Note: the PDK is modified. The flow below ran on IHP SG13G2 with a modified .lib file, in which the cells' delays, pin capacitances and power were randomly rescaled. The results are therefore not those of the original IHP SG13G2. The other PDK files (.lef, .gds, wire RC) are unchanged.

===== src/rtl/bbs_pkg.sv =====
// Shared definitions for the Blum Blum Shub seed front end.
// Holds the default operand width and the seed validator's sequencing states.
// No logic; imported by seed_val and its interface.
package bbs_pkg;

  localparam int BBS_W = 16;

  // WAIT is the post-reset holding state; DONE is sticky until the next reset.
  typedef enum logic [1:0] {
    WAIT = 2'd0,
    IDLE = 2'd1,
    CALC = 2'd2,
    DONE = 2'd3
  } sv_state_e;

endpackage


===== src/rtl/seed_val_if.sv =====
// Operand/result bundle between the seed source and the seed validator.
// Ports: seed, m (operands, driven by master); gcd_rdy, test_out,
//        result_valid, seed_valid (status/result, driven by slave).
interface seed_val_if #(
  parameter int W = bbs_pkg::BBS_W
);

  logic [W-1:0] seed;
  logic [W-1:0] m;
  logic         gcd_rdy;
  logic [W-1:0] test_out;
  logic         result_valid;
  logic         seed_valid;

  modport master (
    output seed,
    output m,
    input  gcd_rdy,
    input  test_out,
    input  result_valid,
    input  seed_valid
  );

  modport slave (
    input  seed,
    input  m,
    output gcd_rdy,
    output test_out,
    output result_valid,
    output seed_valid
  );

endinterface


===== src/rtl/seed_val_gcd_unit.sv =====
// Iterative subtractive-Euclid GCD engine with val/rdy operand and result ports.
// Latency: one cycle per compare/swap/subtract step after operand capture.
// Backpressure: result is held (result_val high) until result_rdy; operands_rdy low while busy.
// Ports: clk, reset (async active-low); operands_val/operands_rdy, op_a_i, op_b_i;
//        result_val/result_rdy, result_dat.
module gcd_unit #(
  parameter int W = 16
) (
  input  logic         clk,
  input  logic         reset,
  input  logic         operands_val,
  output logic         operands_rdy,
  input  logic [W-1:0] op_a_i,
  input  logic [W-1:0] op_b_i,
  output logic         result_val,
  input  logic         result_rdy,
  output logic [W-1:0] result_dat
);

  logic [W-1:0] a_q, a_d;
  logic [W-1:0] b_q, b_d;
  logic         busy_q, busy_d;

  assign operands_rdy = ~busy_q;
  // B reaching zero means A holds the gcd; presented straight from the registers.
  assign result_val   = busy_q && (b_q == '0);
  assign result_dat   = a_q;

  always_comb begin
    a_d    = a_q;
    b_d    = b_q;
    busy_d = busy_q;
    if (!busy_q) begin
      if (operands_val) begin
        a_d    = op_a_i;
        b_d    = op_b_i;
        busy_d = 1'b1;
      end
    end else if (b_q == '0) begin
      if (result_rdy) begin
        busy_d = 1'b0;
      end
    end else if (a_q < b_q) begin
      a_d = b_q;
      b_d = a_q;
    end else begin
      // a_q >= b_q here, so the subtraction cannot wrap.
      a_d = a_q - b_q;
    end
  end

  always_ff @(posedge clk or negedge reset) begin
    if (!reset) begin
      a_q    <= '0;
      b_q    <= '0;
      busy_q <= 1'b0;
    end else begin
      a_q    <= a_d;
      b_q    <= b_d;
      busy_q <= busy_d;
    end
  end

endmodule


===== src/rtl/seed_val.sv =====
// BBS seed validator: computes gcd(m, seed) and flags the seed when it is coprime to m.
// Latency: capture edge plus one cycle per Euclid step (worst case ~2^W cycles).
// Backpressure: one job per reset; result held in DONE until reset is pulsed.
// Ports: clk, reset (async active-low), bus (seed_val_if.slave: seed, m in;
//        gcd_rdy, test_out, result_valid, seed_valid out).
// Optional: define SEED_VAL_RANGE_CHECK_EN to also require 1 < seed < m.
module seed_val
  import bbs_pkg::*;
#(
  parameter int W = BBS_W
) (
  input  logic       clk,
  input  logic       reset,
  seed_val_if.slave  bus
);

  sv_state_e    state_q, state_d;
  logic [W-1:0] test_out_q, test_out_d;
  logic         seed_valid_q, seed_valid_d;

  logic         operands_val;
  logic         operands_rdy;
  logic         result_val;
  logic         result_rdy;
  logic [W-1:0] result_dat;
  logic         coprime;

  gcd_unit #(.W(W)) u_gcd (
    .clk          (clk),
    .reset        (reset),
    .operands_val (operands_val),
    .operands_rdy (operands_rdy),
    .op_a_i       (bus.m),
    .op_b_i       (bus.seed),
    .result_val   (result_val),
    .result_rdy   (result_rdy),
    .result_dat   (result_dat)
  );

`ifdef SEED_VAL_RANGE_CHECK_EN
  logic [W-1:0] seed_q, seed_d;
  logic [W-1:0] m_q, m_d;

  assign coprime = (result_dat == W'(1)) && (seed_q > W'(1)) && (seed_q < m_q);

  always_comb begin
    seed_d = seed_q;
    m_d    = m_q;
    // Snapshot taken on the same edge the gcd engine captures its operands.
    if (state_q == IDLE && operands_rdy) begin
      seed_d = bus.seed;
      m_d    = bus.m;
    end
  end

  always_ff @(posedge clk or negedge reset) begin
    if (!reset) begin
      seed_q <= '0;
      m_q    <= '0;
    end else begin
      seed_q <= seed_d;
      m_q    <= m_d;
    end
  end
`else
  assign coprime = (result_dat == W'(1));
`endif

  always_comb begin
    state_d      = state_q;
    test_out_d   = test_out_q;
    seed_valid_d = seed_valid_q;
    operands_val = 1'b0;
    result_rdy   = 1'b0;
    case (state_q)
      WAIT: state_d = IDLE;
      IDLE: begin
        operands_val = 1'b1;
        if (operands_rdy) state_d = CALC;
      end
      CALC: begin
        result_rdy = 1'b1;
        if (result_val) begin
          state_d      = DONE;
          test_out_d   = result_dat;
          seed_valid_d = coprime;
        end
      end
      DONE: state_d = DONE;
      default: state_d = WAIT;
    endcase
  end

  always_ff @(posedge clk or negedge reset) begin
    if (!reset) begin
      state_q      <= WAIT;
      test_out_q   <= '0;
      seed_valid_q <= 1'b0;
    end else begin
      state_q      <= state_d;
      test_out_q   <= test_out_d;
      seed_valid_q <= seed_valid_d;
    end
  end

  // Status is decoded from state only; seed_valid_q is only ever set on DONE entry.
  assign bus.gcd_rdy      = (state_q == IDLE);
  assign bus.result_valid = (state_q == DONE);
  assign bus.test_out     = test_out_q;
  assign bus.seed_valid   = seed_valid_q;

endmodule


===== src/flat_wrapper.sv =====
// flat-port wrapper written by rule: the top's interface ports become plain ports
module seed_val_flat import bbs_pkg::*;
#(
  parameter int W = BBS_W
)
  (clk, reset, bus_seed, bus_m, bus_gcd_rdy, bus_test_out, bus_result_valid, bus_seed_valid);
  seed_val_if #(.W(W)) bus_i ();
  input  logic clk;
  input  logic reset;
  input wire logic [$bits(bus_i.seed)-1:0] bus_seed;
  input wire logic [$bits(bus_i.m)-1:0] bus_m;
  output wire logic [$bits(bus_i.gcd_rdy)-1:0] bus_gcd_rdy;
  output wire logic [$bits(bus_i.test_out)-1:0] bus_test_out;
  output wire logic [$bits(bus_i.result_valid)-1:0] bus_result_valid;
  output wire logic [$bits(bus_i.seed_valid)-1:0] bus_seed_valid;
  assign bus_i.seed = bus_seed;
  assign bus_i.m = bus_m;
  assign bus_gcd_rdy = bus_i.gcd_rdy;
  assign bus_test_out = bus_i.test_out;
  assign bus_result_valid = bus_i.result_valid;
  assign bus_seed_valid = bus_i.seed_valid;
  seed_val #(.W(W)) u_core (.clk(clk), .reset(reset), .bus(bus_i));
endmodule

===== config.mk =====
export PLATFORM = ihp-sg13g2
export DESIGN_NAME = seed_val_flat
export DESIGN_NICKNAME = d
export VERILOG_FILES = /design/src/rtl/bbs_pkg.sv /design/src/rtl/seed_val_if.sv /design/src/rtl/seed_val_gcd_unit.sv /design/src/rtl/seed_val.sv /design/src/flat_wrapper.sv
export SDC_FILE = /design/constraint.sdc
export NUM_CORES = 1
export LEC_CHECK = 0
export ABC_AREA = 1
export ABC_CLOCK_PERIOD_IN_PS = 3100
export BUFFER_PORTS_ARGS = -buffer_cell sg13g2_buf_2
export CAP_MARGIN = 20
export CORE_MARGIN = 17
export CORE_UTILIZATION = 45
export DETAILED_ROUTE_END_ITERATION = 7
export LIB_FILES = /design/modified/sg13g2_stdcell_typ_1p20V_25C.lib
export MAX_ROUTING_LAYER = Metal4
export PLACE_DENSITY = 0.63
export SYNTH_ARGS = -nofsm -noshare
export SYNTH_HDL_FRONTEND = slang
export SYNTH_HIERARCHICAL = 1
export SYNTH_SLANG_ARGS = --single-unit

===== constraint.sdc =====
create_clock -name clk -period 3.1 [get_ports clk]
set_input_delay 0.62 -clock clk [delete_from_list [all_inputs] [get_ports clk]]
set_output_delay 0.62 -clock clk [all_outputs]
set_load 0.05 [all_outputs]

===== ihp-sg13g2_excerpts/config.mk =====
# Some lines of ihp-sg13g2/config.mk
# A value set with ?= is a default, which the design's own settings replace.
export DONT_USE_CELLS += \
sg13g2_lgcp_1 \
sg13g2_sighold \
sg13g2_slgcp_1 \
sg13g2_dfrbp_2
export IO_PLACER_V ?= Metal2
export IO_PLACER_H ?= Metal3
export CORE_MARGIN ?= 17.5
export PLACE_DENSITY ?= 0.65
export MIN_ROUTING_LAYER    ?= Metal2
export MAX_ROUTING_LAYER    ?= Metal5

===== ihp-sg13g2_excerpts/tech.lef =====
# Some lines of ihp-sg13g2/lef/sg13g2_tech.lef
LAYER Metal1
  TYPE ROUTING ;
  DIRECTION HORIZONTAL ;
  PITCH 0.42 ;
  WIDTH 0.16 ;
END Metal1
LAYER Metal2
  TYPE ROUTING ;
  DIRECTION VERTICAL ;
  PITCH 0.48 ;
  WIDTH 0.20 ;
END Metal2
LAYER Metal3
  TYPE ROUTING ;
  DIRECTION HORIZONTAL ;
  PITCH 0.42 ;
  WIDTH 0.20 ;
END Metal3
LAYER Metal4
  TYPE ROUTING ;
  DIRECTION VERTICAL ;
  PITCH 0.48 ;
  WIDTH 0.20 ;
END Metal4
LAYER Metal5
  TYPE ROUTING ;
  DIRECTION HORIZONTAL ;
  PITCH 0.42 ;
  WIDTH 0.20 ;
END Metal5
# Some lines of ihp-sg13g2/lef/sg13g2_stdcell.lef
SITE CoreSite
  CLASS CORE ;
  SIZE 0.48 BY 3.78 ;
END CoreSite

===== ihp-sg13g2_excerpts/setRC.tcl =====
# Some lines of ihp-sg13g2/setRC.tcl
# Resistance in kohm and capacitance in pF, per um of wire. Final timing uses extracted values instead.
set_layer_rc -layer Metal2 -resistance 2.53519E-03 -capacitance 1.69121E-04
set_layer_rc -layer Metal3 -resistance 1.54329E-03 -capacitance 1.82832E-04
set_layer_rc -layer Metal4 -resistance 6.31424E-04 -capacitance 1.66454E-04
set_layer_rc -layer Metal5 -resistance 6.84051E-04 -capacitance 8.57431E-05
set_wire_rc -signal -resistance 2.07259E-03 -capacitance 1.73072E-04
set_wire_rc -clock -resistance 2.48603E-03 -capacitance 1.44812E-04

===== ihp-sg13g2_excerpts/modified/cells.lib =====
/* Modified .lib (not the original IHP SG13G2 values) */
/* An excerpt, not the whole library; the values are the modified ones that the flow read. Cells:
   for some kinds of gate, the type with the most instances after synthesis of run 1. Some cells of
   the worst setup path after layout of run 1 are included. Some of that path's arcs have their
   delay table, with only the index points near the path's slews and loads. The other tables are
   samples, cut to their first index points. Other cells, attributes and tables are omitted. */
/* /design/modified/sg13g2_stdcell_typ_1p20V_25C.lib (modified) */
library (sg13g2_stdcell_typ_1p20V_25C) {
  delay_model : table_lookup;
  capacitive_load_unit (1,pf);
  leakage_power_unit : "1pW";
  time_unit : "1ns";
  voltage_unit : "1V";
  nom_voltage : 1.2;
  power_lut_template (POWER_7x7ds1) {
    variable_1 : input_transition_time;
    variable_2 : total_output_net_capacitance;
  }
  lu_table_template (TIMING_DELAY_7x7ds1) {
    variable_1 : input_net_transition;
    variable_2 : total_output_net_capacitance;
  }
  power_lut_template (passive_POWER_7x1ds1) {
    variable_1 : input_transition_time;
  }
  cell (sg13g2_a21oi_1) {
    area : 9.072;
    cell_leakage_power : 157.978;
    pin (Y) {
      direction : "output";
      function : "!((A1*A2)+B1)";
      timing () {
        related_pin : "A1";
        timing_sense : negative_unate;
        timing_type : combinational;
        cell_rise (TIMING_DELAY_7x7ds1) {
          index_1 ("0.0186, 0.0966, 0.174");
          index_2 ("0.001, 0.0234");
          values ( \
            "0.0501939, 0.191212", \
            "0.0777331, 0.225943", \
            "0.0928082, 0.255144" \
          );
        }
      }
    }
    pin (A1) {
      direction : "input";
      capacitance : 0.00268239;
    }
    pin (A2) {
      direction : "input";
      capacitance : 0.00271405;
    }
    pin (B1) {
      direction : "input";
      capacitance : 0.00256168;
    }
  }
  cell (sg13g2_buf_1) {
    area : 7.2576;
    cell_leakage_power : 159.96;
    pin (X) {
      direction : "output";
      function : "A";
      timing () {
        related_pin : "A";
        timing_sense : positive_unate;
        timing_type : combinational;
        cell_fall (TIMING_DELAY_7x7ds1) {
          index_1 ("0.0966, 0.174");
          index_2 ("0.0234, 0.039, 0.0648");
          values ( \
            "0.163456, 0.203648, 0.269704", \
            "0.187984, 0.2283, 0.294532" \
          );
        }
      }
    }
    pin (A) {
      direction : "input";
      capacitance : 0.00196915;
    }
  }
  cell (sg13g2_dfrbpq_1) {
    area : 48.9888;
    cell_leakage_power : 1051.66;
    pin (Q) {
      direction : "output";
      function : "IQ";
      timing () {
        related_pin : "CLK";
        timing_sense : non_unate;
        timing_type : rising_edge;
        cell_rise (TIMING_DELAY_7x7ds1) {
          index_1 ("0.0186, 0.0966, 0.174");
          index_2 ("0.0234, 0.039");
          values ( \
            "0.283592, 0.339036", \
            "0.332419, 0.388012", \
            "0.36512, 0.420699" \
          );
        }
      }
    }
    pin (CLK) {
      direction : "input";
      capacitance : 0.00265889;
      internal_power () {
        rise_power (passive_POWER_7x1ds1) {
          index_1 ("0.0186, 0.0966");
          values ( \
            "0.0218727, 0.0211078" \
          );
        }
      }
    }
    pin (D) {
      direction : "input";
      capacitance : 0.00136284;
    }
    pin (RESET_B) {
      direction : "input";
      capacitance : 0.00488319;
    }
    ff (IQ,IQN) {
      clear : "RESET_B'";
      clocked_on : "CLK";
      next_state : "D";
    }
  }
  cell (sg13g2_inv_1) {
    area : 5.4432;
    cell_leakage_power : 81.9042;
    pin (Y) {
      direction : "output";
      function : "!(A)";
      timing () {
        related_pin : "A";
        timing_sense : negative_unate;
        timing_type : combinational;
        cell_rise (TIMING_DELAY_7x7ds1) {
          index_1 ("0.0186, 0.0966");
          index_2 ("0.001, 0.0234, 0.039");
          values ( \
            "0.0250889, 0.103574, 0.156327", \
            "0.0485967, 0.155402, 0.210257" \
          );
        }
      }
    }
    pin (A) {
      direction : "input";
      capacitance : 0.00309685;
    }
  }
  cell (sg13g2_nand2_1) {
    area : 7.2576;
    cell_leakage_power : 81.2456;
    pin (Y) {
      direction : "output";
      function : "!(A*B)";
      timing () {
        related_pin : "A";
        timing_sense : negative_unate;
        timing_type : combinational;
        cell_rise (TIMING_DELAY_7x7ds1) {
          index_1 ("0.0186, 0.0966, 0.174, 0.3294");
          index_2 ("0.001, 0.0234");
          values ( \
            "0.0265801, 0.101627", \
            "0.0511356, 0.15153", \
            "0.0633898, 0.19107", \
            "0.0787818, 0.252351" \
          );
        }
      }
      timing () {
        related_pin : "B";
        timing_sense : negative_unate;
        timing_type : combinational;
        cell_fall (TIMING_DELAY_7x7ds1) {
          index_1 ("0.0186, 0.0966, 0.174");
          index_2 ("0.001, 0.0234");
          values ( \
            "0.0410213, 0.149965", \
            "0.0698424, 0.19312", \
            "0.0865463, 0.22974" \
          );
        }
      }
      internal_power () {
        related_pin : "B";
        rise_power (POWER_7x7ds1) {
          index_1 ("0.0186, 0.0966, 0.174");
          index_2 ("0.001, 0.0234, 0.039");
          values ( \
            "0.00264705, 0.00284726, 0.00281376", \
            "0.00244003, 0.00266253, 0.00266958", \
            "0.00259791, 0.00257885, 0.0026292" \
          );
        }
      }
    }
    pin (A) {
      direction : "input";
      capacitance : 0.00274163;
    }
    pin (B) {
      direction : "input";
      capacitance : 0.00282921;
    }
  }
  cell (sg13g2_nand3_1) {
    area : 9.072;
    pin (Y) {
      direction : "output";
      function : "!(A*B*C)";
      timing () {
        related_pin : "A";
        timing_sense : negative_unate;
        timing_type : combinational;
        cell_fall (TIMING_DELAY_7x7ds1) {
          index_1 ("0.0186, 0.0966, 0.174");
          index_2 ("0.001, 0.0234");
          values ( \
            "0.0513976, 0.210884", \
            "0.0812221, 0.253985", \
            "0.100191, 0.295225" \
          );
        }
      }
    }
    pin (A) {
      direction : "input";
      capacitance : 0.00273578;
    }
    pin (B) {
      direction : "input";
      capacitance : 0.00285902;
    }
    pin (C) {
      direction : "input";
      capacitance : 0.00283021;
    }
  }
  cell (sg13g2_nor2_1) {
    area : 7.2576;
    cell_leakage_power : 81.265;
    pin (Y) {
      direction : "output";
      function : "!(A+B)";
      timing () {
        related_pin : "A";
        timing_sense : negative_unate;
        timing_type : combinational;
        cell_rise (TIMING_DELAY_7x7ds1) {
          index_1 ("0.0186, 0.0966, 0.174");
          index_2 ("0.001, 0.0234");
          values ( \
            "0.0641803, 0.264563", \
            "0.100384, 0.312181", \
            "0.120056, 0.35373" \
          );
        }
      }
    }
    pin (A) {
      direction : "input";
      capacitance : 0.00270621;
    }
    pin (B) {
      direction : "input";
      capacitance : 0.00259796;
    }
  }
  cell (sg13g2_o21ai_1) {
    area : 9.072;
    cell_leakage_power : 125.374;
    pin (Y) {
      direction : "output";
      function : "!((A1+A2)*B1)";
      timing () {
        related_pin : "A1";
        timing_sense : negative_unate;
        timing_type : combinational;
        cell_rise (TIMING_DELAY_7x7ds1) {
          index_1 ("0.0186, 0.0966");
          index_2 ("0.001, 0.0234");
          values ( \
            "0.0775361, 0.259407", \
            "0.110604, 0.296997" \
          );
        }
      }
      internal_power () {
        related_pin : "B1";
        rise_power (POWER_7x7ds1) {
          index_1 ("0.0186, 0.0966");
          index_2 ("0.001, 0.0234, 0.039");
          values ( \
            "0.00310705, 0.00404926, 0.00403528", \
            "0.00282568, 0.00361624, 0.00368773" \
          );
        }
      }
    }
    pin (A1) {
      direction : "input";
      capacitance : 0.00306811;
    }
    pin (A2) {
      direction : "input";
      capacitance : 0.00303995;
    }
    pin (B1) {
      direction : "input";
      capacitance : 0.00292076;
    }
  }
  cell (sg13g2_xor2_1) {
    area : 14.5152;
    cell_leakage_power : 205.147;
    pin (X) {
      direction : "output";
      function : "(A^B)";
      timing () {
        related_pin : "A";
        timing_sense : non_unate;
        timing_type : combinational;
        cell_rise (TIMING_DELAY_7x7ds1) {
          index_1 ("0.0186, 0.0966");
          index_2 ("0.001, 0.0234");
          values ( \
            "0.0745823, 0.242147", \
            "0.110921, 0.284184" \
          );
        }
      }
    }
    pin (A) {
      direction : "input";
      capacitance : 0.00517074;
    }
    pin (B) {
      direction : "input";
      capacitance : 0.00462205;
    }
  }
}

# results with the modified .lib
# After elaboration in Yosys (flattened, before gate mapping)
# Index checks and enable logic that the tools add are counted.
dict set report word_totals {
  register_bits 52
  in_bits 34
  elab_cells 41
  out_inout_bits 19
}
dict set report op_classes {
  n_eq_ne 8
  n_lt_le_gt_ge 1
  n_reduce_logical 8
  addsub 1
  n_mux 17
}
# cell count
set ops {}
lappend ops {{2-to-1 mux 16 bit} 8}
lappend ops {{equality test 16 x 1 -> 1 bit, second input constant} 1}
lappend ops {{zero test 16 bit} 1}
lappend ops {{less-than comparator 16 bit} 1}
lappend ops {{subtractor 16 bit} 1}
lappend ops {{case mux 2 bit (4 select lines)} 1}
lappend ops {{2-to-1 mux 1 bit} 6}
lappend ops {{AND reduction 2 bit} 3}
lappend ops {{equality test 2 bit, second input constant} 2}
lappend ops {{2-to-1 mux 2 bit} 2}
lappend ops {{inequality test 2 x 1 -> 1 bit, second input constant} 2}
lappend ops {{inequality test 2 bit, second input constant} 2}
lappend ops {{AND reduction 3 bit} 1}
lappend ops {{equality test 2 x 1 -> 1 bit, second input constant} 1}
lappend ops {{zero test 2 bit} 1}
lappend ops {{nonzero test 2 bit} 1}
lappend ops {{logical AND 1 bit} 1}

# Longest topological paths before layout
# Gate-level depths: netlist of run 1.
dict set report depth {
  depth_word 5
  depth_mapped 23
  depth_no_buf 22
}

# Hierarchy
# Netlist of run 1, hierarchy kept.
# module area_per_inst_um2 cells_per_inst seq_area_each_um2 n_inst
set modules_own_cells {}
lappend modules_own_cells {gcd_unit 4637.6 411 1616.6 1}
lappend modules_own_cells {seed_val 1544.1 98 930.8 1}

# Worst setup path after synthesis of run 1
# Ideal clock, no wire load.
dict set report synth_path {
  path_kind {register to register}
  start {register u_core.u_gcd.a_q[0], in the netlist u_core/u_gcd/result_dat[0]}
  end {register u_core.u_gcd.b_q[14]}
  path_buffers 1
  required_time_ps 2933
  arrival_time_ps 2101
  synth_period_minus_slack_ps 2269
  setup_time_ps 167
  setup_slack_ps 831
  path_stages_with_launch 24
  path_cell_list {dfrbpq_1 -> inv_2 -> nand2_1 -> a21oi_2 -> inv_1 -> nand2_2 -> nand3_1 -> nand3_1 -> nand2_1 -> nand3_1 -> nand2_1 -> nand3_1 -> nand2_1 -> nand3_1 -> nand2_1 -> nand3_1 -> nand2_1 -> nand3_1 -> a21oi_2 -> nand2_2 -> nand2b_2 -> buf_8 -> nand2_1 -> o21ai_1}
}
dict set report synth_between {
  elab_chain_cells 3
}
# element line_no
set synth_lines {}
lappend synth_lines {{start, declared} seed_val_gcd_unit.sv:20} ;# logic [W-1:0] a_q, a_d;
lappend synth_lines {{start signal, assigned} seed_val_gcd_unit.sv:54} ;# a_q <= '0;
lappend synth_lines {{start signal, assigned} seed_val_gcd_unit.sv:58} ;# a_q <= a_d;
lappend synth_lines {{less-than comparator 16 bit} seed_val_gcd_unit.sv:43} ;# end else if (a_q < b_q) begin
lappend synth_lines {{inequality test 2 x 1 -> 1 bit (no source line)} --}
lappend synth_lines {{AND reduction 3 bit (no source line)} --}
lappend synth_lines {{end signal, assigned} seed_val_gcd_unit.sv:55} ;# b_q <= '0;
lappend synth_lines {{end signal, assigned} seed_val_gcd_unit.sv:59} ;# b_q <= b_d;
lappend synth_lines {{end, declared} seed_val_gcd_unit.sv:21} ;# logic [W-1:0] b_q, b_d;
# Every way passes these cells.
# A chain may end at the register's enable or synchronous reset.

# Worst setup path after layout of run 1
dict set report layout_path {
  start {register u_core.u_gcd.a_q[0], in the netlist u_core/u_gcd/result_dat[0]}
  end {register u_core.u_gcd.a_q[10], in the netlist u_core/u_gcd/result_dat[10]}
}
dict set report layout_between {
  elab_chain_cells 4
  elab_cells_between_ends 5
  cone_classes {1 x add/sub; 1 x order compare; 3 x mux}
}
# element line_no
set layout_lines {}
lappend layout_lines {{subtractor 16 bit or less-than comparator 16 bit (tied branches)} {seed_val_gcd_unit.sv:48, seed_val_gcd_unit.sv:43}}
lappend layout_lines {{2-to-1 mux 16 bit *} seed_val_gcd_unit.sv:43}
lappend layout_lines {{2-to-1 mux 16 bit *} seed_val_gcd_unit.sv:39} ;# end else if (b_q == '0) begin
lappend layout_lines {{2-to-1 mux 16 bit *} seed_val_gcd_unit.sv:33} ;# if (!busy_q) begin
# Mark *: on every way between the ends. The rest lies on a longest branch, timed or not. The select of a mux whose other input is x is not followed.

# The excerpt's cells in the synthesized netlist of run 1
# lib_cell count area_um2
set synth_cells_by_type {}
lappend synth_cells_by_type {nand2_1 126 914.5}
lappend synth_cells_by_type {inv_1 96 522.5}
lappend synth_cells_by_type {o21ai_1 64 580.6}
lappend synth_cells_by_type {dfrbpq_1 52 2547.4}
lappend synth_cells_by_type {nor2_1 40 290.3}
lappend synth_cells_by_type {a21oi_1 39 353.8}
lappend synth_cells_by_type {nand3_1 15 136.1}
lappend synth_cells_by_type {buf_1 9 65.3}
lappend synth_cells_by_type {xor2_1 6 87.1}
lappend synth_cells_by_type {{types not in the excerpt (16)} 62 684.0}
lappend synth_cells_by_type {{all cells} 509 6181.7}

# Worst setup path after layout of run 1, arc by arc
# Loads are pin plus wire capacitance. Wire resistance can move a delay away from a plain table lookup.
dict set report layout_path_start {
  path_kind {register to register}
  launch_clk_at_ns 0.2760
}
# lib_cell pins edge_in_out input_wire_delay_ns in_slew_ns fanout load_pF arc_delay_ns t_out_ns
set layout_arcs {}
lappend layout_arcs {dfrbpq_1 {CLK -> Q} {rise -> rise} 0.0000 0.0615 5 0.0238 0.3116 0.5876}
lappend layout_arcs {inv_2 {A -> Y} {rise -> fall} 0.0002 0.1311 2 0.0075 0.0627 0.6505}
lappend layout_arcs {nand2_1 {A -> Y} {fall -> rise} 0.0000 0.0426 2 0.0125 0.0766 0.7271}
lappend layout_arcs {a21oi_2 {A1 -> Y} {rise -> fall} 0.0001 0.0812 2 0.0100 0.0853 0.8125}
lappend layout_arcs {inv_1 {A -> Y} {fall -> rise} 0.0002 0.0608 1 0.0058 0.0578 0.8704}
lappend layout_arcs {nand2_2 {A -> Y} {rise -> fall} 0.0000 0.0466 2 0.0078 0.0600 0.9304}
lappend layout_arcs {nand3_1 {A -> Y} {fall -> rise} 0.0000 0.0580 2 0.0087 0.0735 1.0039}
lappend layout_arcs {nand3_1 {A -> Y} {rise -> fall} 0.0001 0.0739 1 0.0034 0.0906 1.0947}
lappend layout_arcs {nand2_1 {A -> Y} {fall -> rise} 0.0000 0.0808 2 0.0080 0.0759 1.1706}
lappend layout_arcs {nand3_1 {A -> Y} {rise -> fall} 0.0001 0.0608 2 0.0069 0.1115 1.2822}
lappend layout_arcs {nand2_1 {A -> Y} {fall -> rise} 0.0000 0.0979 2 0.0068 0.0775 1.3598}
lappend layout_arcs {nand3_1 {A -> Y} {rise -> fall} 0.0000 0.0595 2 0.0064 0.1074 1.4672}
lappend layout_arcs {nand2_1 {A -> Y} {fall -> rise} 0.0000 0.0936 2 0.0074 0.0788 1.5461}
lappend layout_arcs {nand3_1 {A -> Y} {rise -> fall} 0.0001 0.0612 2 0.0076 0.1170 1.6632}
lappend layout_arcs {nand2_1 {A -> Y} {fall -> rise} 0.0001 0.1042 2 0.0074 0.0819 1.7452}
lappend layout_arcs {nand3_1 {A -> Y} {rise -> fall} 0.0001 0.0633 2 0.0063 0.1081 1.8534}
lappend layout_arcs {nand2_1 {A -> Y} {fall -> rise} 0.0000 0.0966 2 0.0076 0.0806 1.9340}
lappend layout_arcs {nand3_1 {A -> Y} {rise -> fall} 0.0001 0.0624 2 0.0092 0.1291 2.0632}
lappend layout_arcs {a21oi_2 {A1 -> Y} {fall -> rise} 0.0001 0.1319 7 0.0314 0.1847 2.2479}
lappend layout_arcs {inv_2 {A -> Y} {rise -> fall} 0.0003 0.1722 8 0.0501 0.1888 2.4369}
lappend layout_arcs {buf_1 {A -> X} {fall -> fall} 0.0013 0.1342 7 0.0295 0.1910 2.6292}
lappend layout_arcs {nand2_1 {A -> Y} {fall -> rise} 0.0003 0.1126 1 0.0041 0.0682 2.6977}
lappend layout_arcs {nand2_1 {B -> Y} {rise -> fall} 0.0000 0.0519 1 0.0046 0.0718 2.7696}
lappend layout_arcs {a21oi_1 {A1 -> Y} {fall -> rise} 0.0000 0.0553 1 0.0027 0.0742 2.8438}
dict set report layout_capture {
  arrival_time_ns 2.8439
  required_time_ns 3.2153
  setup_slack_ns 0.3714
}

# results with the modified .lib
==> results.py, run 1 <==
metrics = {
    "status": {
        "status": "finished clean",
    },
    "sta": {
        "final-setup-viol-count": 0,
        "rsz0062_at_grt": "false",
        "finalSetupTns_ns": 0,
        "finalHoldViolCount": 0,
        "whs_ns": 0.373,
        "finClkSkew_ns": 0.0111,
        "drv_fanout": 0,
        "relSlewSlack": 0.827,
        "worstMarginPinSlew_ns": 0.433,
        "finalCritPeriodShare": 0.880,
        "fin_crit_ns": 2.73,
        "fmax_mhz": 366,
        "final-max-slew-violation-count": 0,
    },
    "clocking": {
        "cts_buffer_depth": 2,
        "clock-sinks": 52,
        "root_buffer": "buf_4",
        "cts_tree": "done",
        "clk_latency_ns": 0.28,
        "clk_pin_slew_worst_paths_ns": 0.06,
        "cts_hold_buf": 0,
        "cts-htree-levels": 3,
        "cts_buffers": 9,
    },
    "cells_and_area": {
        "final_nets": 628,
        "nFillCells": 848,
        "multi_input_area_um2": 2880,
        "ff_latch_area_um2": 2550,
        "syn_to_final_growth_pct": 11.4,
        "finalCoreUtilization": 0.521,
        "drive_gt1_frac": 0.139,
        "num_antenna_cells": 0,
    },
    "critical_path": {
        "rrSetupSlack_ns": 0.37,
        "reg2reg_from": "u_core/u_gcd/result_dat[0]$_DFFE_PN0P_",
        "crit_path_max_fanout": 8,
        "crit_start": "u_core/u_gcd/result_dat[0]$_DFFE_PN0P_",
        "worst_setup_path_start_kind": "register",
        "arrival_ns": 2.84,
        "crit_path_end_kind": "register",
        "reg2reg_depth": 23,
        "crit_path_end": "u_core/u_gcd/result_dat[10]$_DFFE_PN0P_",
        "path_class": "reg2reg",
        "required_ns": 3.22,
        "worstReg2RegEnd": "u_core/u_gcd/result_dat[10]$_DFFE_PN0P_",
    },
    "run": {
        "drv_cap": 0,
    },
    "placement": {
        "place_congestion": 0.596,
        "portBuffers": 52,
        "hpwl_um": 9420,
    },
    "synthesis": {
        "synth_ff_type": "dfrbpq_1",
        "synthTopCellsByArea": "dfrbpq_1 (41%), nand2_1 (15%), o21ai_1 (9.4%), inv_1 (8.5%), a21oi_1 (5.7%)",
        "syn_nets": 543,
        "netlist.area_leader.share": 0.412,
        "synth_seq_area_share": 0.412,
        "synth_seq_cells": 52,
        "syn_avg_cell_area_um2": 12.1,
        "synthCells": 509,
        "synth_common_cells": "nand2_1 (126), inv_1 (96), o21ai_1 (64)",
        "synth_most_common_cell": "nand2_1",
        "synth_top_cell_by_area": "dfrbpq_1",
        "synth_area_um2": 6180,
        "ys_types": 25,
        "yosys_warnings": 5,
    },
    "grt": {
        "antenna_found_initial": 0,
        "grt_pass1_vias": 3306,
        "gr-total-overflow": 0,
        "track_usage": 0.0993,
        "grt_max_degree": 9,
        "grt_pass1_wl_um": 19100,
    },
    "die": {
        "fp.dieH_um": 151,
        "die_w_um": 151,
        "tapCellCount": 0,
        "fp-row-count": 30,
        "coreArea_um2": 13200,
        "boundaryPins": 53,
        "dieArea_um2": 22900,
        "initial_core_util": 0.467,
    },
    "routing": {
        "wl_metal2_um": 5710,
        "dr.pass1.iters": 4,
        "drt_iter0_drc": 167,
        "wl_per_cell_um": 19.7,
        "drtAntennaViolNets": 0,
        "detail_route.vias_per_cell": 5.43,
        "drt-total-wl_um": 11800,
        "wl_metal4_um": 172,
        "route.detailed.drc": 0,
        "vias": 3239,
        "wl_metal3_um": 5880,
    },
    "power_and_ir_drop": {
        "p_per_area_nw_per_um2": 714,
        "p_leak_nw": 535,
        "ir_drop_v": 0.0118,
    },
    "hold_path": {
        "hp-start": "u_core/bus.test_out[9]$_DFFE_PN0P_",
        "hp-class": "reg2reg",
    },
}
## through the flow
step	worst slack, ns	cell area (um2)	power, mW	std cells
5_1_grt	0.00989	6890	5.20	596
2_1_floorplan	0.831	6180	4.31	509
6_report	0.371	6890	4.92	596
3_3_place_gp	0.538	6730	4.55	582
3_5_place_dp	0.409	6730	4.57	582
4_1_cts	0.353	6880	4.90	595
## cell type report
class	instances	area share
Clock inverter	4	0.00316
Sequential cell	52	0.370
Clock buffer	9	0.0190
Timing Repair Buffer	91	0.110
Inverter	100	0.0801
Multi-Input combinational cell	340	0.418
## where the power goes
| group | total (mW) | switching, mW | internal (mW) |
|---|---|---|---|
| combinational | 1.88 | 0.900 | 0.985 |
| sequential | 2.69 | 0.174 | 2.52 |
| clock | 0.343 | 0.149 | 0.193 |
## how the worst min path moves through the flow
| stage | slack, ns | cells after the start | to |
|---|---|---|---|
| 6_report | 0.37 | 2 | u_core/bus.test_out[9]$_DFFE_PN0P_ |
| 5_1_grt | 0.40 | 2 | u_core/bus.test_out[7]$_DFFE_PN0P_ |
| 4_1_cts | 0.38 | 2 | u_core/bus.test_out[2]$_DFFE_PN0P_ |
| 3_5_place_dp | 0.35 | 2 | u_core/bus.test_out[2]$_DFFE_PN0P_ |
| 3_3_place_gp | 0.35 | 2 | u_core/bus.test_out[12]$_DFFE_PN0P_ |
| 2_1_floorplan | 0.34 | 2 | u_core/u_gcd/b_q[15]$_DFFE_PN0P_ |
## repair_timing
action | 4_1_cts | 5_1_grt
setup endpoints to repair | 0 | 3
setup buffers | 0 | 1
resized for setup | 0 | 1
## flip-flops by register name (all words and copies together), names as in the netlist
signal	flops
u_core/bus.seed_valid	1
u_core/bus.test_out	16
u_core/state_q	2
u_core/u_gcd/b_q	16
u_core/u_gcd/busy_q	1
u_core/u_gcd/result_dat	16
## per-layer routing
metal,GRT usage,vias to the layer above,part of all wire
Metal5,-,-,0
Metal3,0.127,33,0.50
Metal2,0.162,1427,0.49
Metal4,0,0,0.015
Metal1,-,1779,-
## cell usage in the layout, fill, tap and decap left out, types with 3 or more instances in the layout
master / instances
nand2_1: 126
inv_1: 100
o21ai_1: 64
buf_2: 53
dfrbpq_1: 52
nor2_1: 40
a21oi_1: 39
buf_1: 38
nand2b_1: 22
nand3_1: 15
nand2_2: 12
buf_4: 9
xor2_1: 6
inv_2: 4
nor3_1: 3
## cell families (layout without fill, tap and decap cells)
kind of cell              count (synthesis)  after routing  synth area share
buffers and inverters                   117            204             0.122
AOI/OAI and AO/OA                       107            107             0.160
xor gates and xnor gates                  7              7            0.0164
and+or+nand+nor                         226            226             0.289
DFF                                      52             52             0.412
## worst max-delay path: stages, from the launching register on
cell and delay (ns):
dfrbpq_1 0.31, inv_2 0.06, nand2_1 0.08, a21oi_2 0.09, inv_1 0.06, nand2_2 0.06
nand3_1 0.07, nand3_1 0.09, nand2_1 0.08, nand3_1 0.11, nand2_1 0.08, nand3_1 0.11
nand2_1 0.08, nand3_1 0.12, nand2_1 0.08, nand3_1 0.11, nand2_1 0.08, nand3_1 0.13
a21oi_2 0.18, inv_2 0.19, buf_1 0.19, nand2_1 0.07, nand2_1 0.07, a21oi_1 0.07
Note: power is estimated with default switching activity, not from simulation.
==> run 2: changes to the inputs <==
Settings changed: CORE_UTILIZATION 45 to 40, PLACE_DENSITY 0.63 to 0.56.
# results with the modified .lib
==> results.py, run 2 (synthesized netlist as in run 1, its figures left out) <==
metrics = {
    "critical_path": {
        "arrival_ns": 2.89,
        "required_ns": 3.22,
        "worst_setup_path_start_kind": "register",
        "crit_path_max_fanout": 8,
        "path_class": "reg2reg",
        "crit_path_end_kind": "register",
        "worstReg2RegEnd": "u_core/u_gcd/result_dat[7]$_DFFE_PN0P_",
        "rrSetupSlack_ns": 0.33,
        "crit_path_end": "u_core/u_gcd/result_dat[7]$_DFFE_PN0P_",
        "reg2reg_depth": 24,
        "reg2reg_from": "u_core/u_gcd/result_dat[1]$_DFFE_PN0P_",
        "crit_start": "u_core/u_gcd/result_dat[1]$_DFFE_PN0P_",
    },
    "sta": {
        "worstMarginPinSlew_ns": 0.530,
        "rsz0062_at_grt": "false",
        "finalSetupTns_ns": 0,
        "final-setup-viol-count": 0,
        "fmax_mhz": 361,
        "fin_crit_ns": 2.77,
        "final-max-slew-violation-count": 0,
        "finClkSkew_ns": 0.00661,
        "drv_fanout": 0,
        "relSlewSlack": 0.789,
        "finalHoldViolCount": 0,
        "worst_slack_ns": 0.333,
        "finalCritPeriodShare": 0.893,
    },
    "grt": {
        "grt_pass1_vias": 3370,
        "grt_pass1_wl_um": 19900,
        "track_usage": 0.0968,
        "grt_max_degree": 9,
        "antenna_found_initial": 0,
        "gr-total-overflow": 0,
    },
    "placement": {
        "portBuffers": 52,
        "hpwl_um": 9890,
        "dp_slack_ns": 0.204,
        "place_congestion": 0.604,
        "placed_area_um2": 6710,
        "placed_cells": 579,
    },
    "hold_path": {
        "hp-class": "reg2reg",
    },
    "clocking": {
        "clock-sinks": 52,
        "root_buffer": "buf_4",
        "cts_buffer_depth": 2,
        "clk_latency_ns": 0.28,
        "cts-htree-levels": 3,
        "cts_hold_buf": 0,
        "clk_pin_slew_worst_paths_ns": 0.06,
        "cts_tree": "done",
        "cts_buffers": 9,
    },
    "die": {
        "coreArea_um2": 15000,
        "fp.dieH_um": 158,
        "initial_core_util": 0.413,
        "die_w_um": 158,
        "tapCellCount": 0,
        "dieArea_um2": 25100,
        "fp-row-count": 32,
        "boundaryPins": 53,
    },
    "power_and_ir_drop": {
        "ir_drop_v": 0.0160,
        "p_sw_frac": 0.248,
        "pwr-share-clk": 0.071,
        "p_leak_nw": 668,
        "p_comb_frac": 0.383,
        "p_per_area_nw_per_um2": 719,
        "p_sw_mw": 1.23,
        "p_int_mw": 3.72,
        "power_frac_seq": 0.546,
    },
    "routing": {
        "drt_iter0_drc": 146,
        "dr.pass1.iters": 4,
        "detail_route.vias_per_cell": 5.38,
        "vias": 3192,
        "wl_metal3_um": 6010,
        "top_layer": "Metal4",
        "drtAntennaViolNets": 0,
        "route.detailed.drc": 0,
        "wl_metal4_um": 177,
        "drt-total-wl_um": 12300,
        "wl_per_cell_um": 20.8,
        "wl_metal2_um": 6160,
    },
    "cells_and_area": {
        "final_nets": 625,
        "layout.cells.non_filler": 593,
        "nFillCells": 996,
        "mostFrequentLayoutCells": "nand2_1 (126), inv_1 (100), o21ai_1 (64)",
        "final_common_cell": "nand2_1",
        "stdcell_area_um2": 6880,
        "drive_gt1_frac": 0.152,
        "syn_to_final_growth_pct": 11.4,
        "num_antenna_cells": 0,
    },
    "status": {
        "status": "finished clean",
    },
    "run": {
        "drv_cap": 0,
    },
}
run 2: repair_timing:
| action | in CTS | in global routing |
|---|---|---|
| endpoints found under the setup margin | 0 | 14 |
| setup buffers | 0 | 1 |
| endpoints found under the hold margin | 0 | 0 |
| gates resized for setup | 0 | 7 |
run 2: worst min path at each step:
| stage | cells after the start | from | slack, ns | to |
|---|---|---|---|---|
| floorplan | 2 | u_core/u_gcd/b_q[15]$_DFFE_PN0P_ | 0.34 | u_core/u_gcd/b_q[15]$_DFFE_PN0P_ |
| global placement | 2 | u_core/bus.test_out[12]$_DFFE_PN0P_ | 0.35 | u_core/bus.test_out[12]$_DFFE_PN0P_ |
| detailed placement | 2 | u_core/bus.test_out[12]$_DFFE_PN0P_ | 0.35 | u_core/bus.test_out[12]$_DFFE_PN0P_ |
| CTS | 2 | u_core/bus.test_out[12]$_DFFE_PN0P_ | 0.38 | u_core/bus.test_out[12]$_DFFE_PN0P_ |
| global route | 2 | u_core/bus.test_out[0]$_DFFE_PN0P_ | 0.40 | u_core/bus.test_out[0]$_DFFE_PN0P_ |
| finish | 2 | u_core/bus.test_out[12]$_DFFE_PN0P_ | 0.37 | u_core/bus.test_out[12]$_DFFE_PN0P_ |
run 2: layout make-up:
cell class              count  area (um2)  share of cell area
clock buffers               9         131              0.0190
repair buffers             88         746               0.108
inverters                 100         552              0.0801
clock inverters             4        21.8             0.00316
multi-input cells         340        2880               0.418
flip-flops and latches     52        2550               0.371
run 2: critical path, cell delays in order (launching register included):
cell      delay, ns
dfrbpq_2       0.29
inv_2          0.06
nor2_2         0.10
a21oi_2        0.06
inv_1          0.06
nand2_2        0.06
nand3_1        0.07
nand3_1        0.09
nand2_1        0.07
nand3_1        0.11
nand2_1        0.08
nand3_1        0.11
nand2_1        0.08
nand3_1        0.11
nand2_1        0.08
nand3_1        0.12
nand2_1        0.08
nand3_1        0.14
a21oi_2        0.18
buf_4          0.18
inv_2          0.11
buf_2          0.16
nand2_1        0.05
nand2_1        0.07
a21oi_1        0.07
run 2: stage by stage:
stage | power [mW] | util | hold slack [ns]
final | 4.95 | 0.460 | 0.368
after global routing | 5.25 | 0.460 | 0.396
after CTS | 4.93 | 0.458 | 0.375
after detailed placement | 4.59 | 0.448 | 0.354
after global placement | 4.57 | 0.448 | 0.350
after floorplan | 4.31 | - | 0.338
run 2: power groups by stage:
| stage | Clock, mW | Combinational [mW] | Sequential [mW] |
|---|---|---|---|
| 2_1_floorplan | 0 | 1.64 | 2.67 |
| 3_3_place_gp | 0 | 1.85 | 2.72 |
| 3_5_place_dp | 0 | 1.86 | 2.73 |
| 4_1_cts | 0.362 | 1.87 | 2.70 |
| 5_1_grt | 0.390 | 2.13 | 2.73 |
| 6_report | 0.350 | 1.90 | 2.70 |
run 2: per-layer routing:
layer	GRT usage	up-vias
Metal5	-	-
Metal3	0.122	35
Metal4	0	0
Metal2	0.161	1390
Metal1	-	1767
==> run 3: changes to the inputs <==
Settings changed: CORE_ASPECT_RATIO set to 1.75, RECOVER_POWER set to 50.
# results with the modified .lib
==> results.py, run 3 (synthesized netlist as in run 1, its figures left out) <==
metrics = {
    "routing": {
        "wl_metal4_um": 473,
        "wl_metal3_um": 5080,
        "wl_per_cell_um": 21.0,
        "drtAntennaViolNets": 0,
        "detail_route.vias_per_cell": 5.44,
        "wl_metal2_um": 6900,
        "drt_iter0_drc": 209,
        "vias": 3227,
        "route.detailed.drc": 0,
        "drt-total-wl_um": 12500,
        "dr.pass1.iters": 4,
    },
    "cells_and_area": {
        "mostFrequentLayoutCells": "nand2_1 (126), inv_1 (100), o21ai_1 (64)",
        "drive_gt1_frac": 0.108,
        "layout.cells.non_filler": 593,
        "finalCoreUtilization": 0.454,
        "syn_to_final_growth_pct": 11.8,
        "final_common_cell": "nand2_1",
        "num_antenna_cells": 0,
        "nFillCells": 1033,
        "multi_input_area_um2": 2880,
        "ff_latch_area_um2": 2550,
        "final_nets": 625,
    },
    "die": {
        "boundaryPins": 53,
        "initial_core_util": 0.406,
        "fp.dieH_um": 198,
        "die_w_um": 128,
        "dieArea_um2": 25400,
        "coreArea_um2": 15200,
        "fp-row-count": 43,
        "tapCellCount": 0,
    },
    "hold_path": {
        "hp-start": "u_core/bus.test_out[7]$_DFFE_PN0P_",
        "hp-class": "reg2reg",
    },
    "power_and_ir_drop": {
        "total_power_mw": 5.12,
        "ir_drop_v": 0.0107,
        "p_per_area_nw_per_um2": 740,
        "p_leak_nw": 680,
    },
    "clocking": {
        "clock-sinks": 52,
        "root_buffer": "buf_8",
        "cts_tree": "done",
        "clk_pin_slew_worst_paths_ns": 0.04,
        "cts-htree-levels": 3,
        "cts_buffer_depth": 2,
        "cts_buffers": 9,
        "clk_latency_ns": 0.21,
        "cts_hold_buf": 0,
        "cts_setup_buffers": 0,
    },
    "sta": {
        "final-setup-viol-count": 0,
        "finalHoldViolCount": 0,
        "rsz0062_at_grt": "true",
        "worstMarginPinSlew_ns": 0.397,
        "fin_crit_ns": 2.79,
        "finalSetupTns_ns": 0,
        "final-max-slew-violation-count": 0,
        "relSlewSlack": 0.842,
        "drv_fanout": 0,
        "finalCritPeriodShare": 0.901,
        "whs_ns": 0.360,
        "finClkSkew_ns": 0.00561,
        "fmax_mhz": 358,
    },
    "critical_path": {
        "crit_path_end": "u_core/u_gcd/result_dat[2]$_DFFE_PN0P_",
        "path_class": "reg2reg",
        "arrival_ns": 2.83,
        "reg2reg_depth": 20,
        "crit_path_max_fanout": 8,
        "crit_start": "u_core/u_gcd/result_dat[2]$_DFFE_PN0P_",
        "crit_path_end_kind": "register",
        "worstReg2RegEnd": "u_core/u_gcd/result_dat[2]$_DFFE_PN0P_",
        "reg2reg_from": "u_core/u_gcd/result_dat[2]$_DFFE_PN0P_",
        "worst_setup_path_start_kind": "register",
        "rrSetupSlack_ns": 0.31,
        "required_ns": 3.14,
    },
    "grt": {
        "antenna_found_initial": 0,
        "grt_max_degree": 9,
        "grt_pass1_wl_um": 19600,
        "grt_pass1_vias": 3225,
        "gr-total-overflow": 0,
        "track_usage": 0.0963,
    },
    "placement": {
        "portBuffers": 52,
        "place_congestion": 0.625,
        "placed_cells": 580,
        "hpwl_um": 10200,
    },
    "run": {
        "drv_cap": 0,
    },
    "status": {
        "status": "finished clean",
    },
}
run 3: area by class of cell:
cell class | instances | share of cell area
multi-input combinational | 340 | 0.417
clock inverter | 4 | 0.00315
clock buffer | 9 | 0.0307
inverter | 100 | 0.0798
timing repair buffer | 88 | 0.101
sequential | 52 | 0.369
run 3: critical path, cell delays in order (launching register included):
cell and delay [ns]:
dfrbpq_1 0.33, xnor2_1 0.23, nand2_2 0.10, nand3_1 0.06
nand3_1 0.09, nand2_1 0.07, nand3_1 0.12, nand2_1 0.08
nand3_1 0.12, nand2_1 0.08, nand3_1 0.12, nand2_1 0.08
nand3_1 0.11, nand2_1 0.08, nand3_1 0.14, a21oi_2 0.19
inv_2 0.16, buf_1 0.20, nand2_1 0.07, nand2_1 0.09
a21oi_1 0.10
run 3: report_power, final:
group | switching, mW | total (mW) | internal [mW]
combinational | 0.908 | 1.87 | 0.962
sequential | 0.172 | 2.70 | 2.53
clock | 0.169 | 0.550 | 0.381
total | 1.25 | 5.12 | 3.87
run 3: per-layer routing:
metal,GRT usage,vias up,share of wire
Metal5,-,-,0
Metal4,0,0,0.038
Metal3,0.104,61,0.41
Metal2,0.184,1389,0.55
Metal1,-,1777,-
run 3: worst min-delay path by stage:
stage                                     endpoint  slack (ns)  depth (start not counted)
2_1_floorplan     u_core/u_gcd/b_q[15]$_DFFE_PN0P_        0.34                          2
3_3_place_gp    u_core/bus.test_out[9]$_DFFE_PN0P_        0.35                          2
3_5_place_dp   u_core/bus.test_out[11]$_DFFE_PN0P_        0.35                          2
4_1_cts        u_core/bus.test_out[11]$_DFFE_PN0P_        0.37                          2
5_1_grt        u_core/bus.test_out[13]$_DFFE_PN0P_        0.39                          2
6_report        u_core/bus.test_out[7]$_DFFE_PN0P_        0.36                          2
run 3: metrics by stage:
| stage | worst slack [ns] | cell area [um2] |
|---|---|---|
| floorplan | 0.831 | 6180 |
| global placement | 0.421 | 6710 |
| detailed placement | 0.320 | 6710 |
| CTS | 0.319 | 6950 |
| global route | -0.0137 | 6910 |
| finish | 0.308 | 6910 |
run 3: timing repair:
action,CTS,global route
resized for setup,0,0
endpoints found under the hold margin,0,0
endpoints found under the setup margin,0,1
